### src/rtl/input_buffer_streamer_pkg.sv
// input_buffer_streamer_pkg: shared defaults and FSM state type for the input buffer streamer.
package input_buffer_streamer_pkg;
  localparam int DATA_W = 32;
  localparam int DEPTH  = 16;
  localparam int ADDR_W = 4;
  typedef enum logic {IDLE, STREAM} state_e;
endpackage

### src/rtl/input_buffer_streamer_mem.sv
// input_buf_mem: DEPTH x DATA_W storage, synchronous write, combinational read (read-before-write at an edge).
module input_buf_mem #(
  parameter int DATA_W = input_buffer_streamer_pkg::DATA_W,
  parameter int DEPTH  = input_buffer_streamer_pkg::DEPTH,
  parameter int ADDR_W = input_buffer_streamer_pkg::ADDR_W
) (
  input  logic              clk,
  input  logic              wr_en,
  input  logic [ADDR_W-1:0] wr_addr,
  input  logic [DATA_W-1:0] wr_data,
  input  logic [ADDR_W-1:0] rd_addr,
  output logic [DATA_W-1:0] rd_data
);
  logic [DATA_W-1:0] mem [DEPTH];
  always_ff @(posedge clk) begin
    if (wr_en) mem[wr_addr] <= wr_data;
  end
  assign rd_data = mem[rd_addr];
endmodule

### src/rtl/input_buffer_streamer.sv
// input_buffer_streamer: host-loaded 16-entry buffer streamed as a wrap-around address range
// over a valid/ready handshake, with busy/done status.
module input_buffer_streamer #(
  parameter int DATA_W = input_buffer_streamer_pkg::DATA_W,
  parameter int DEPTH  = input_buffer_streamer_pkg::DEPTH,
  parameter int ADDR_W = input_buffer_streamer_pkg::ADDR_W
) (
  input  logic              clk,
  input  logic              rst_n,
  input  logic              ext_wr_en,
  input  logic [ADDR_W-1:0] ext_wr_addr,
  input  logic [DATA_W-1:0] ext_wr_data,
  input  logic              start,
  input  logic [ADDR_W-1:0] start_addr,
  input  logic [ADDR_W:0]   len,
  output logic [DATA_W-1:0] data_to_array,
  output logic              data_valid,
  input  logic              array_ready,
  output logic              busy,
  output logic              done
);
  import input_buffer_streamer_pkg::*;
  localparam logic [ADDR_W:0] DEPTH_L = (ADDR_W+1)'(DEPTH);
  state_e            state_q, state_d;
  logic [ADDR_W-1:0] ptr_q, ptr_d, rem_q, rem_d, rd_addr;
  logic [DATA_W-1:0] data_q, data_d, rd_data;
  logic              valid_q, valid_d, done_q, done_d;
  logic [ADDR_W:0]   eff_len;
  input_buf_mem #(.DATA_W(DATA_W), .DEPTH(DEPTH), .ADDR_W(ADDR_W)) u_mem (
    .clk     (clk),
    .wr_en   (ext_wr_en),
    .wr_addr (ext_wr_addr),
    .wr_data (ext_wr_data),
    .rd_addr (rd_addr),
    .rd_data (rd_data)
  );
  assign eff_len = (len > DEPTH_L) ? DEPTH_L : len;
  // In IDLE the read port looks at start_addr so the first word loads on the start edge.
  assign rd_addr = (state_q == IDLE) ? start_addr : ptr_q;
  always_comb begin
    state_d = state_q;
    ptr_d   = ptr_q;
    rem_d   = rem_q;
    data_d  = data_q;
    valid_d = valid_q;
    done_d  = 1'b0;
    if (state_q == IDLE) begin
      if (start && eff_len != '0) begin
        state_d = STREAM;
        data_d  = rd_data;
        valid_d = 1'b1;
        ptr_d   = start_addr + 1'b1;
        rem_d   = ADDR_W'(eff_len - 1'b1);
      end else if (start) begin
        done_d  = 1'b1;
      end
    end else if (array_ready) begin
      if (rem_q != '0) begin
        data_d = rd_data;
        ptr_d  = ptr_q + 1'b1;
        rem_d  = rem_q - 1'b1;
      end else begin
        state_d = IDLE;
        valid_d = 1'b0;
        done_d  = 1'b1;
      end
    end
  end
  always_ff @(posedge clk or negedge rst_n) begin
    if (!rst_n) begin
      state_q <= IDLE;
      ptr_q   <= '0;
      rem_q   <= '0;
      data_q  <= '0;
      valid_q <= 1'b0;
      done_q  <= 1'b0;
    end else begin
      state_q <= state_d;
      ptr_q   <= ptr_d;
      rem_q   <= rem_d;
      data_q  <= data_d;
      valid_q <= valid_d;
      done_q  <= done_d;
    end
  end
  assign data_to_array = data_q;
  assign data_valid    = valid_q;
  assign busy          = (state_q == STREAM);
  assign done          = done_q;
endmodule

### config.mk
export PLATFORM = asap7
export DESIGN_NAME = input_buffer_streamer
export DESIGN_NICKNAME = d
export VERILOG_FILES = /design/src/rtl/input_buffer_streamer_pkg.sv /design/src/rtl/input_buffer_streamer_mem.sv /design/src/rtl/input_buffer_streamer.sv
export SDC_FILE = /design/constraint.sdc
export NUM_CORES = 1
export LEC_CHECK = 0
export ABC_CLOCK_PERIOD_IN_PS = 670
export BUFFER_PORTS_ARGS = -buffer_cell BUFx2_ASAP7_75t_R
export CORE_MARGIN = 0.75
export CORE_UTILIZATION = 40
export CORNER = TC
export CTS_BUF_LIST = BUFx8_ASAP7_75t_R
export CTS_CLUSTER_DIAMETER = 40
export CTS_CLUSTER_SIZE = 24
export DETAILED_ROUTE_END_ITERATION = 8
export PLACE_DENSITY = 0.69
export SLEW_MARGIN = 25
export SYNTH_ARGS = -nofsm -noshare
export SYNTH_HDL_FRONTEND = slang
export SYNTH_HIERARCHICAL = 1
export SYNTH_MINIMUM_KEEP_SIZE = 0
export SYNTH_SLANG_ARGS = --single-unit
### constraint.sdc
# times in ps, capacitances in fF
create_clock -name clk -period 670 [get_ports clk]
set_input_delay 134 -clock clk [delete_from_list [all_inputs] [get_ports clk]]
set_output_delay 134 -clock clk [all_outputs]
set_load 1 [all_outputs]
==> metrics, run 1 <==
outcome=completed; core area=936 um^2; min Tclk post-route=512 ps; number of CTS-inserted buffers=27; period utilization=0.765; commonest non-fill, non-tap cells in the layout=DFFHQNx1, AO21x1, NOR2x1; Required @ worst endpoint=approximately 760 ps; die span in y=~32 um; commonest non-fill, non-tap cell in the layout=DFFHQNx1; Seq/Total Area, Yosys=0.439; final instance area=approximately 380 um^2; overflow left after global routing=0; Fmax achieved=around 2000 MHz; FP Rows=~110; Die W=between 30 and 40 um; Cells after Synth=2898; CTS tree=built; Critical Path Fanout Max=98; Leakage=~0.29 uW; FF+latch area=roughly 170 um^2; Placed Area=approximately 370 um^2; # DRC=0; PortBufs=84; wire per inst=approximately 2.4 um; setup_tns=0 ps; post-synthesis cell type count=37; Synth Cell Area=between 300 and 400 um^2; power per cell area=about 11000 nW/um^2; Setup Skew=7.53 ps; Slew headroom=0.302; via count=about 24000; post-route ant nets=0; clk sinks=about 560; area of the die=about 1000 um^2; ant diodes=0; Placed Instances=between 3000 and 4000; PostCTS Resize Cnt=0; Initial DRC Count=roughly 770; H-Tree Depth=1; dpl ws=about 180 ps; Final Wtd Congestion=approximately 0.53; CTS max path bufs=3; multi-input logic area=between 150 and 200 um^2; initial core utilization=0.403; Worst Setup End Kind=flip-flop; DPL Wire Length=about 4200 um; Peak VDD IR=between 5 and 6 mV; Syn Area/Cell=between 0.1 and 0.15 um^2; largest net degree at the start of global routing=between 100 and 150; Worst setup SP type=flip-flop; Slew Viols, Final=0; first-pass GRT wire length=about 11000 um; Yosys reg bits=555; Yosys warnings=33; Slew @ Worst Pin=between 200 and 250 ps; share of layout cells above drive strength 1=0.214; WHS=between 50 and 60 ps; Synth-to-Final Area Change=0.793%; filler instances=approximately 4500; IO Pins=85; top_reg_cell synth=DFFHQNx1; vias per inst=roughly 7.6; setup violators final=0; gr usage total=0.0858; Worst Path Arrival=between 500 and 600 ps; final wirelength=about 7600 um; fin cells=approximately 3100; post-route setup slack=roughly 160 ps; clock root buffer=BUFx8; first drt pass iteration count=4; Setup CP Type=reg -> reg; Min-Delay Path Class=reg -> reg; via count of the first global-routing pass=20524; clock latency on the worst-skew pair=approximately 94 ps; setup bufs post-CTS=0; Hold Vio Cnt, Final=0; Layout Nets=2896; RSZ-0062 raised after global routing=no; Reg clk slew, reported paths=about 28 ps; CTS Hold Buffers Added=0; asr flop ratio synth=0.0775; max-cap violation count=0
per-stage QoR:
step | total power (uW) | util
finish | 4070 | 0.406
detailed placement | 3650 | 0.399
floorplan | 3580 | -
global placement | 3640 | 0.398
CTS | 4070 | 0.405
global route | 4210 | 0.406
area by class of cell:
class,instances,area share
clock buffers,27,0.0124
clock inverters,20,0.00341
inverters,304,0.0352
multi-input cells,1778,0.451
flip-flops and latches,555,0.436
well taps,283,0.0217
tie cells,43,0.00495
repair buffers,137,0.0354
worst max-delay path: stages, from the launching register on:
cell         delay, ps
DFFASRHQNx1        124
NAND2x1             50
NAND2x1             53
BUFx10              54
OA211x2             72
OA33x2              43
AND2x4              22
AO21x1              20
cells in the mapped netlist, drive strengths merged, types with 4 or more instances:
cell / n / area [um^2]
AO21: 489 / 42.8
OA33: 64 / 9.33
AND5: 8 / 0.933
AOI21: 5 / 0.583
NAND2: 329 / 28.8
DFFHQN: 512 / 149
NOR2: 450 / 39.4
OR2: 5 / 0.437
DFFASRHQN: 43 / 16.3
AND3: 44 / 3.85
OAI21: 4 / 0.467
OA211: 257 / 30.0
BUF: 260 / 26.6
OA21: 64 / 6.53
INV: 304 / 13.4
AND2: 38 / 5.19
report_power, final:
| group | switching, uW | internal (uW) |
|---|---|---|
| clock | 301 | 147 |
| combinational | 919 | 1120 |
| sequential | 190 | 1400 |
| total | 1410 | 2660 |
registers in the layout (all words and copies together), names as in the netlist:
| register | flops |
|---|---|
| data_to_array | 32 |
| busy | 1 |
| data_valid | 1 |
| ptr_q | 4 |
| u_mem/mem | 512 |
| rem_q | 4 |
| done | 1 |
logic make-up after synthesis:
group / after synthesis / share of synthesized area
AO/OA/AOI/OAI: 889 / 0.241
AND/OR/NAND/NOR: 884 / 0.212
buffers and inverters: 564 / 0.106
flip-flops: 555 / 0.439
XOR/XNOR: 5 / 0.00213
other: 1 / 0.000116
per-layer routing:
layer	part of all wire	routed length [um]	vias to the layer above	GRT usage
M1	-	-	9426	-
M2	0.44	3370	13352	0.226
M3	0.45	3440	1156	0.164
M4	0.091	693	85	0.0169
M5	0.016	125	2	0.0113
M6	0	0	0	0
M7	0	0	-	0
path summary, 6_finish.rpt:
check	depth (start not counted)	start	to	slack, ps
setup reg to reg	7	busy	data_to_array[21]	158
hold reg to reg	1	ptr_q[0]	ptr_q[0]	56
hold / removal	1	ptr_q[0]	ptr_q[0]	56
setup / recovery	7	busy	data_to_array[21]	158
min in group asynchronous	2	rst_n	data_to_array[16]	75
max in group asynchronous	2	rst_n	data_to_array[27]	536
(Power assumes the default switching activity.)
==> run 2, diff against run 1 <==
--- a/config.mk
+++ b/config.mk
@@ -5,7 +5,7 @@
 export SDC_FILE = /design/constraint.sdc
 export NUM_CORES = 1
 export LEC_CHECK = 0
-export ABC_CLOCK_PERIOD_IN_PS = 670
+export ABC_CLOCK_PERIOD_IN_PS = 503
 export BUFFER_PORTS_ARGS = -buffer_cell BUFx2_ASAP7_75t_R
 export CORE_MARGIN = 0.75
 export CORE_UTILIZATION = 40
==> constraint.sdc (replaced) <==
# times in ps, capacitances in fF
create_clock -name clk -period 503 [get_ports clk]
set_input_delay 100.6 -clock clk [delete_from_list [all_inputs] [get_ports clk]]
set_output_delay 100.6 -clock clk [all_outputs]
set_load 1 [all_outputs]
==> run 2 against run 1 <==
Net effect: first-iteration DRC count is 3.2% lower; worst hold slack worse by 30 ps; core utilization down 0.076 points; non-clock buffer count fell by 2; critical path depth stayed put; clock power rose by 33%; via count fell by 0.77%; final cell count is essentially flat; critical path type unchanged; largest cell class unchanged.
==> metrics, run 2 (same netlist as run 1, synthesis figures left out) <==
via count of the first global-routing pass=20703 (+0.87%); commonest non-fill, non-tap cell in the layout=DFFHQNx1; Peak VDD IR=9.22 mV (+57%); wire per inst=2.44 um (+0.63%); multi-input logic area=172 um^2 (unchanged); initial core utilization=0.403 (unchanged); Hold Vio Cnt, Final=0 (unchanged); share of layout cells above drive strength 1=0.214 (-0.000824); min Tclk post-route=430 ps (-82.7 ps); final wirelength=7670 um (+0.54%); Die W=32.2 um (unchanged); largest register by flop count=u_mem/mem; filler instances=4608 (+2.5%); CTS Hold Buffers Added=0 (unchanged); power per cell area=14300 nW/um^2 (+33%); H-Tree Depth=1 (unchanged); largest net degree at the start of global routing=131 (unchanged); max-cap violation count=0 (unchanged); post-route ant nets=0 (unchanged); ant diodes=0 (unchanged); FF+latch area=166 um^2 (unchanged); setup bufs post-CTS=0 (unchanged); Slew @ Worst Pin=202 ps (-21.1 ps); Setup Skew=8.59 ps (+1.05 ps); Layout Nets=2894 (-0.069%); first drt pass iteration count=4 (unchanged); Critical Path Fanout Max=119 (+21%); max FFs per register=512 (unchanged); Leakage=0.284 uW (-0.84%); period utilization=0.854 (+0.0894); Slew headroom=0.368 (+0.0658); vias per inst=7.58 (-0.68%); Final Wtd Congestion=0.529 (about the same); clock latency on the worst-skew pair=95 ps (about the same); PostCTS Resize Cnt=0 (unchanged); PortBufs=84 (unchanged); setup_tns=0 ps (unchanged); die span in y=32.2 um (unchanged); core area=936 um^2 (unchanged); # DRC=0 (unchanged); Slew Viols, Final=0 (unchanged); DPL Wire Length=4130 um (-2.0%); Worst Path Arrival=515 ps (-84 ps); number of CTS-inserted buffers=27 (unchanged); Worst Setup End Kind=flip-flop; Min-Delay Path Class=in -> async; setup violators final=0 (unchanged); gr usage total=0.0862 (+0.000390); Required @ worst endpoint=588 ps (-169 ps); CTS max path bufs=3 (unchanged); Synth-to-Final Area Change=0.603%; overflow left after global routing=0 (unchanged); RSZ-0062 raised after global routing=no; first-pass GRT wire length=11500 um (+0.59%); Setup CP Type=reg -> reg; FP Rows=113 (unchanged); CTS tree=built; IO Pins=85 (unchanged); clk sinks=555 (unchanged); fin cells=3144 (-0.095%); Worst setup SP type=flip-flop; clock root buffer=BUFx8; area of the die=1040 um^2 (unchanged); register-to-register setup slack=73 ps (-84 ps); via count=23836 (-0.77%); Fmax achieved=2330 MHz (+19%); commonest non-fill, non-tap cells in the layout=DFFHQNx1, AO21x1, NOR2x1; outcome=completed; Placed Instances=3096 (unchanged); Initial DRC Count=748 (-3.2%); Reg clk slew, reported paths=29 ps (about the same)
-- run 2: metrics by stage --
| stage | utilization | setup WS [ps] | area [um^2] | total power (uW) | hold slack, ps |
|---|---|---|---|---|---|
| 4_1_cts | 0.405 | 88.8 | 379 | 5430 | 29.1 |
| 6_report | 0.405 | 73.5 | 379 | 5420 | 25.8 |
| 5_1_grt | 0.405 | 63.1 | 379 | 5610 | 20.3 |
| 2_1_floorplan | - | 148 | 379 | 4770 | 54.2 |
| 3_5_place_dp | 0.399 | 94.7 | 373 | 4870 | 57.3 |
| 3_3_place_gp | 0.399 | 96.7 | 373 | 4850 | 57.2 |
-- run 2: path summary, 6_finish.rpt --
check                       startpoint                end  cells past startpoint
max                               busy  data_to_array[17]                      7
max reg2reg                       busy  data_to_array[17]                      7
max in group asynchronous        rst_n  data_to_array[29]                      3
min                              rst_n  data_to_array[13]                      2
min reg2reg                   ptr_q[0]           ptr_q[0]                      1
min in group clk           array_ready         data_valid                      3
-- run 2: power by group --
part	total, uW	leakage (uW)	switching [uW]	internal (uW)
combinational	2710	0.152	1230	1490
sequential	2110	0.125	251	1860
clock	598	0.00732	402	196
-- run 2: cell type report --
type / count / share of cell area
Multi-Input combinational cell: 1778 / 0.452
Sequential cell: 555 / 0.436
Inverter: 304 / 0.0353
Timing Repair Buffer: 135 / 0.0337
Tap cell: 283 / 0.0218
Clock buffer: 27 / 0.0125
Tie cell: 43 / 0.00496
Clock inverter: 19 / 0.00323
-- run 2: per-layer routing --
metal / vias to the layer above / GRT usage / wire, um
M7: - / 0 / 0
M6: 0 / 0 / 0
M5: 0 / 0.0130 / 148
M4: 97 / 0.0173 / 734
M3: 1098 / 0.166 / 3450
M2: 13220 / 0.224 / 3340
M1: 9421 / - / -
-- run 2: critical path: stages (launching register included) --
cell	delay, ps
DFFASRHQNx1	101
NAND2x1	41
NAND2x1	26
BUFx10	52
OA211x2	67
OA33x2	42
AND2x4	21
AO21x2	23
==> run 3, diff against run 2 <==
--- a/config.mk
+++ b/config.mk
@@ -5,6 +5,7 @@
 export SDC_FILE = /design/constraint.sdc
 export NUM_CORES = 1
 export LEC_CHECK = 0
+export ABC_AREA = 1
 export ABC_CLOCK_PERIOD_IN_PS = 503
 export BUFFER_PORTS_ARGS = -buffer_cell BUFx2_ASAP7_75t_R
 export CORE_MARGIN = 0.75
==> run 3 against run 2 <==
Net effect: worst setup slack got worse by 9.1 ps; largest power group unchanged; final cell count rose by 4.1%; wire length rose by 9.5%; final area rose by 7.4%; critical path depth rose by 4; via count rose by 6.5%; flip-flop and latch count did not move; maximum frequency fell by 2.1%; combinational power rose by 15%; critical path type unchanged; worst hold slack got worse by 7.5 ps; largest cell class unchanged; non-clock buffer count rose by 25.
==> metrics, run 3 <==
logic gate share of total power=0.540 (+0.040); Setup Skew=6.86 ps (-1.73 ps); M4 WL=601 um (-18%); ant diodes=0 (unchanged); Flop pwr share=0.356 (-0.034); clk sinks=555 (unchanged); Cells after Synth=2985 (+3.0%); Top delay family on crit path=compound AO/OA/AOI/OAI gates; synth top area cells=DFFHQNx1, NAND2x1, OA21x2; Syn Area/Cell=0.134 um^2 (+2.6%); Layout Nets=3016 (+4.2%); number of CTS-inserted buffers=27 (unchanged); final wirelength=8400 um (+9.5%); slowest CP cell=DFFASRHQNx1; CTS Hold Buffers Added=0 (unchanged); FP Rows=116 (+2.7%); Slew Viols, Final=0 (unchanged); Critical Path Fanout Max=50 (-58%); CTS tree=built; setup violators final=0 (unchanged); Clock power frac=0.105 (-0.005); Seq/Total Area, Yosys=0.415 (-0.0237); H-Tree Depth=1 (unchanged); Crit Reg-Reg Endpoint=data_to_array[18]; post-synth top area cell=DFFHQNx1; Hold Vio Cnt, Final=0 (unchanged); dpl ws=82.1 ps (-12.5 ps); clock root buffer=BUFx8; Final Wtd Congestion=0.536 (+1.3%); r2r worst-path depth=11 (+4); PostCTS Resize Cnt=0 (unchanged); critical path cell sequence=NAND2x1 > OAI21x1 > INVx11 > BUFx6f > AOI21x1 > AOI21x1 > OAI21x1 > NAND2x1 > NAND2x1 > NAND2x1 > OAI21x1; Synth top area share=0.375 (-0.0214); asr flop ratio synth=0.0775 (unchanged); Min-Delay Path Class=in -> async; max FFs per register=512 (unchanged); first drt pass iteration count=3 (-1); Worst Setup End Kind=flip-flop; Required @ worst endpoint=585 ps (-3 ps); Worst setup SP type=flip-flop; largest net degree at the start of global routing=57 (-56%); CP max stage delay=96 ps (-4 ps); Initial DRC Count=391 (-48%); Slew @ Worst Pin=193 ps (-8.90 ps); wire per inst=2.57 um (+5.2%); RSZ-0062 raised after global routing=no; largest register by flop count=u_mem/mem; via count of the first global-routing pass=22564 (+9.0%); post-route setup slack=64.4 ps (-9.09 ps); overflow left after global routing=0 (unchanged); commonest non-fill, non-tap cells in the layout=NAND2x1, DFFHQNx1, OA21x2; # DRC=0 (unchanged); share of layout cells above drive strength 1=0.254 (+0.0405); first-pass GRT wire length=12900 um (+12%); period utilization=0.872 (+0.0181); Synth Cell Area=399 um^2 (+5.7%); CP most frequent cell=NAND2x1; Die W=33.1 um (+2.7%); setup_tns=0 ps (unchanged); CP bufs+invs=2 (+1); gr usage total=0.0908 (+0.00461); min Tclk post-route=439 ps (+9.09 ps); commonest non-fill, non-tap cell in the layout=NAND2x1; Fmax achieved=2280 MHz (-2.1%); Slew headroom=0.395 (+0.0278); Yosys reg bits=555 (unchanged); DPL Wire Length=5040 um (+22%); setup bufs post-CTS=0 (unchanged); Worst Path Arrival=521 ps (+6 ps); IO Pins=85 (unchanged); Sw Ratio=0.444 (+0.0976); Peak VDD IR=6.94 mV (-25%); die span in y=33.1 um (+2.7%); initial core utilization=0.404 (+0.000596); Leakage=0.316 uW (+11%); area of the die=1090 um^2 (+5.4%); Post-synth top cells=NAND2x1, DFFHQNx1, OA21x2; register-to-register setup slack=64 ps (-9 ps); via count=25377 (+6.5%); PortBufs=84 (unchanged); outcome=completed; post-synthesis cell type count=30 (-19%); CTS max path bufs=3 (unchanged); most instantiated library cell after synthesis=NAND2x1; Synth-to-Final Area Change=2.26%; Setup CP Type=reg -> reg; power per cell area=14200 nW/um^2 (-0.97%); vias per inst=7.75 (+2.2%); top_reg_cell synth=DFFHQNx1; M2 wire length=3590 um (+7.5%); cell internal pwr=3210 uW (-9.5%); Critical R2R Launch=busy; Routed M3 length=4070 um (+18%); Yosys warnings=33 (unchanged); Reg clk slew, reported paths=27 ps (-2 ps); clock latency on the worst-skew pair=96 ps (about the same); core area=988 um^2 (+5.5%); max-cap violation count=0 (unchanged); Net Switching=2560 uW (+36%); post-route ant nets=0 (unchanged)
-- run 3: cell types whose count changed in the layout (fill, tap and decap cells not counted), moves of 16 or more --
cell,before,now
OA21x2,64,474
OA211x2,257,0
OAI21x1,4,173
NOR2x1,450,93
AO21x1,486,99
AOI21x1,5,365
INVx1,316,112
AND3x1,44,28
BUFx3,20,40
AND2x4,32,0
NAND2x1,328,754
OA33x2,64,0
AND2x2,6,66
-- run 3: cells by family after synthesis --
family | synth area share
buf+inv | 0.0681
simple gates | 0.214
other cells | 0.000110
xor+xnor | 0.00161
flops | 0.415
compound gates | 0.301
-- run 3: final cells by class --
cell class | count | area (um^2)
clock buffers | 27 | 4.72
clock inverters | 19 | 1.22
fillers | 4742 | 580
inverters | 102 | 4.77
multi-input cells | 2077 | 206
flip-flops and latches | 555 | 166
well taps | 291 | 8.49
tie cells | 43 | 1.88
repair buffers | 160 | 15.1
-- run 3: worst max-delay path by stage --
stage	slack, ps	end	start	depth (start not counted)
final	64	data_to_array[18]	busy	11
after detailed placement	82	data_to_array[8]	start_addr[0]	12
after global routing	48	data_to_array[18]	busy	11
after floorplan	132	data_to_array[17]	busy	13
after global placement	84	data_to_array[8]	start_addr[0]	12
after CTS	82	data_to_array[18]	busy	11
-- run 3: worst reg2reg max path, stage delays in order (launching register included) --
cell	delay, ps
DFFASRHQNx1	96
NAND2x1	33
OAI21x1	43
INVx11	47
BUFx6f	85
AOI21x1	23
AOI21x1	19
OAI21x1	19
NAND2x1	19
NAND2x1	12
NAND2x1	16
OAI21x1	16
-- run 3: layer usage --
| metal | share of wire | global-route usage | up-vias |
|---|---|---|---|
| M7 | 0 | 0 | - |
| M6 | 0 | 0 | 0 |
| M5 | 0.016 | 0.0120 | 0 |
| M4 | 0.072 | 0.0117 | 101 |
| M3 | 0.48 | 0.185 | 1104 |
| M2 | 0.43 | 0.231 | 14491 |
| M1 | - | - | 9681 |
-- run 3: power by group through the flow --
stage	Clock, uW	Combinational, uW	Sequential (uW)
finish	604	3110	2050
global route	643	3280	2070
CTS	609	3120	2060
detailed placement	0	3120	2110
global placement	0	3100	2110
floorplan	0	2820	2070
-- run 3: per-stage QoR --
step	hold WS (ps)	util	area [um^2]	power (uW)	std cells
after floorplan	54.5	-	400	4890	3027
after global placement	56.2	0.407	402	5210	3228
after detailed placement	56.8	0.407	402	5220	3228
after CTS	17.2	0.413	408	5790	3274
after global routing	12.4	0.413	408	6000	3274
final	18.3	0.413	408	5770	3274
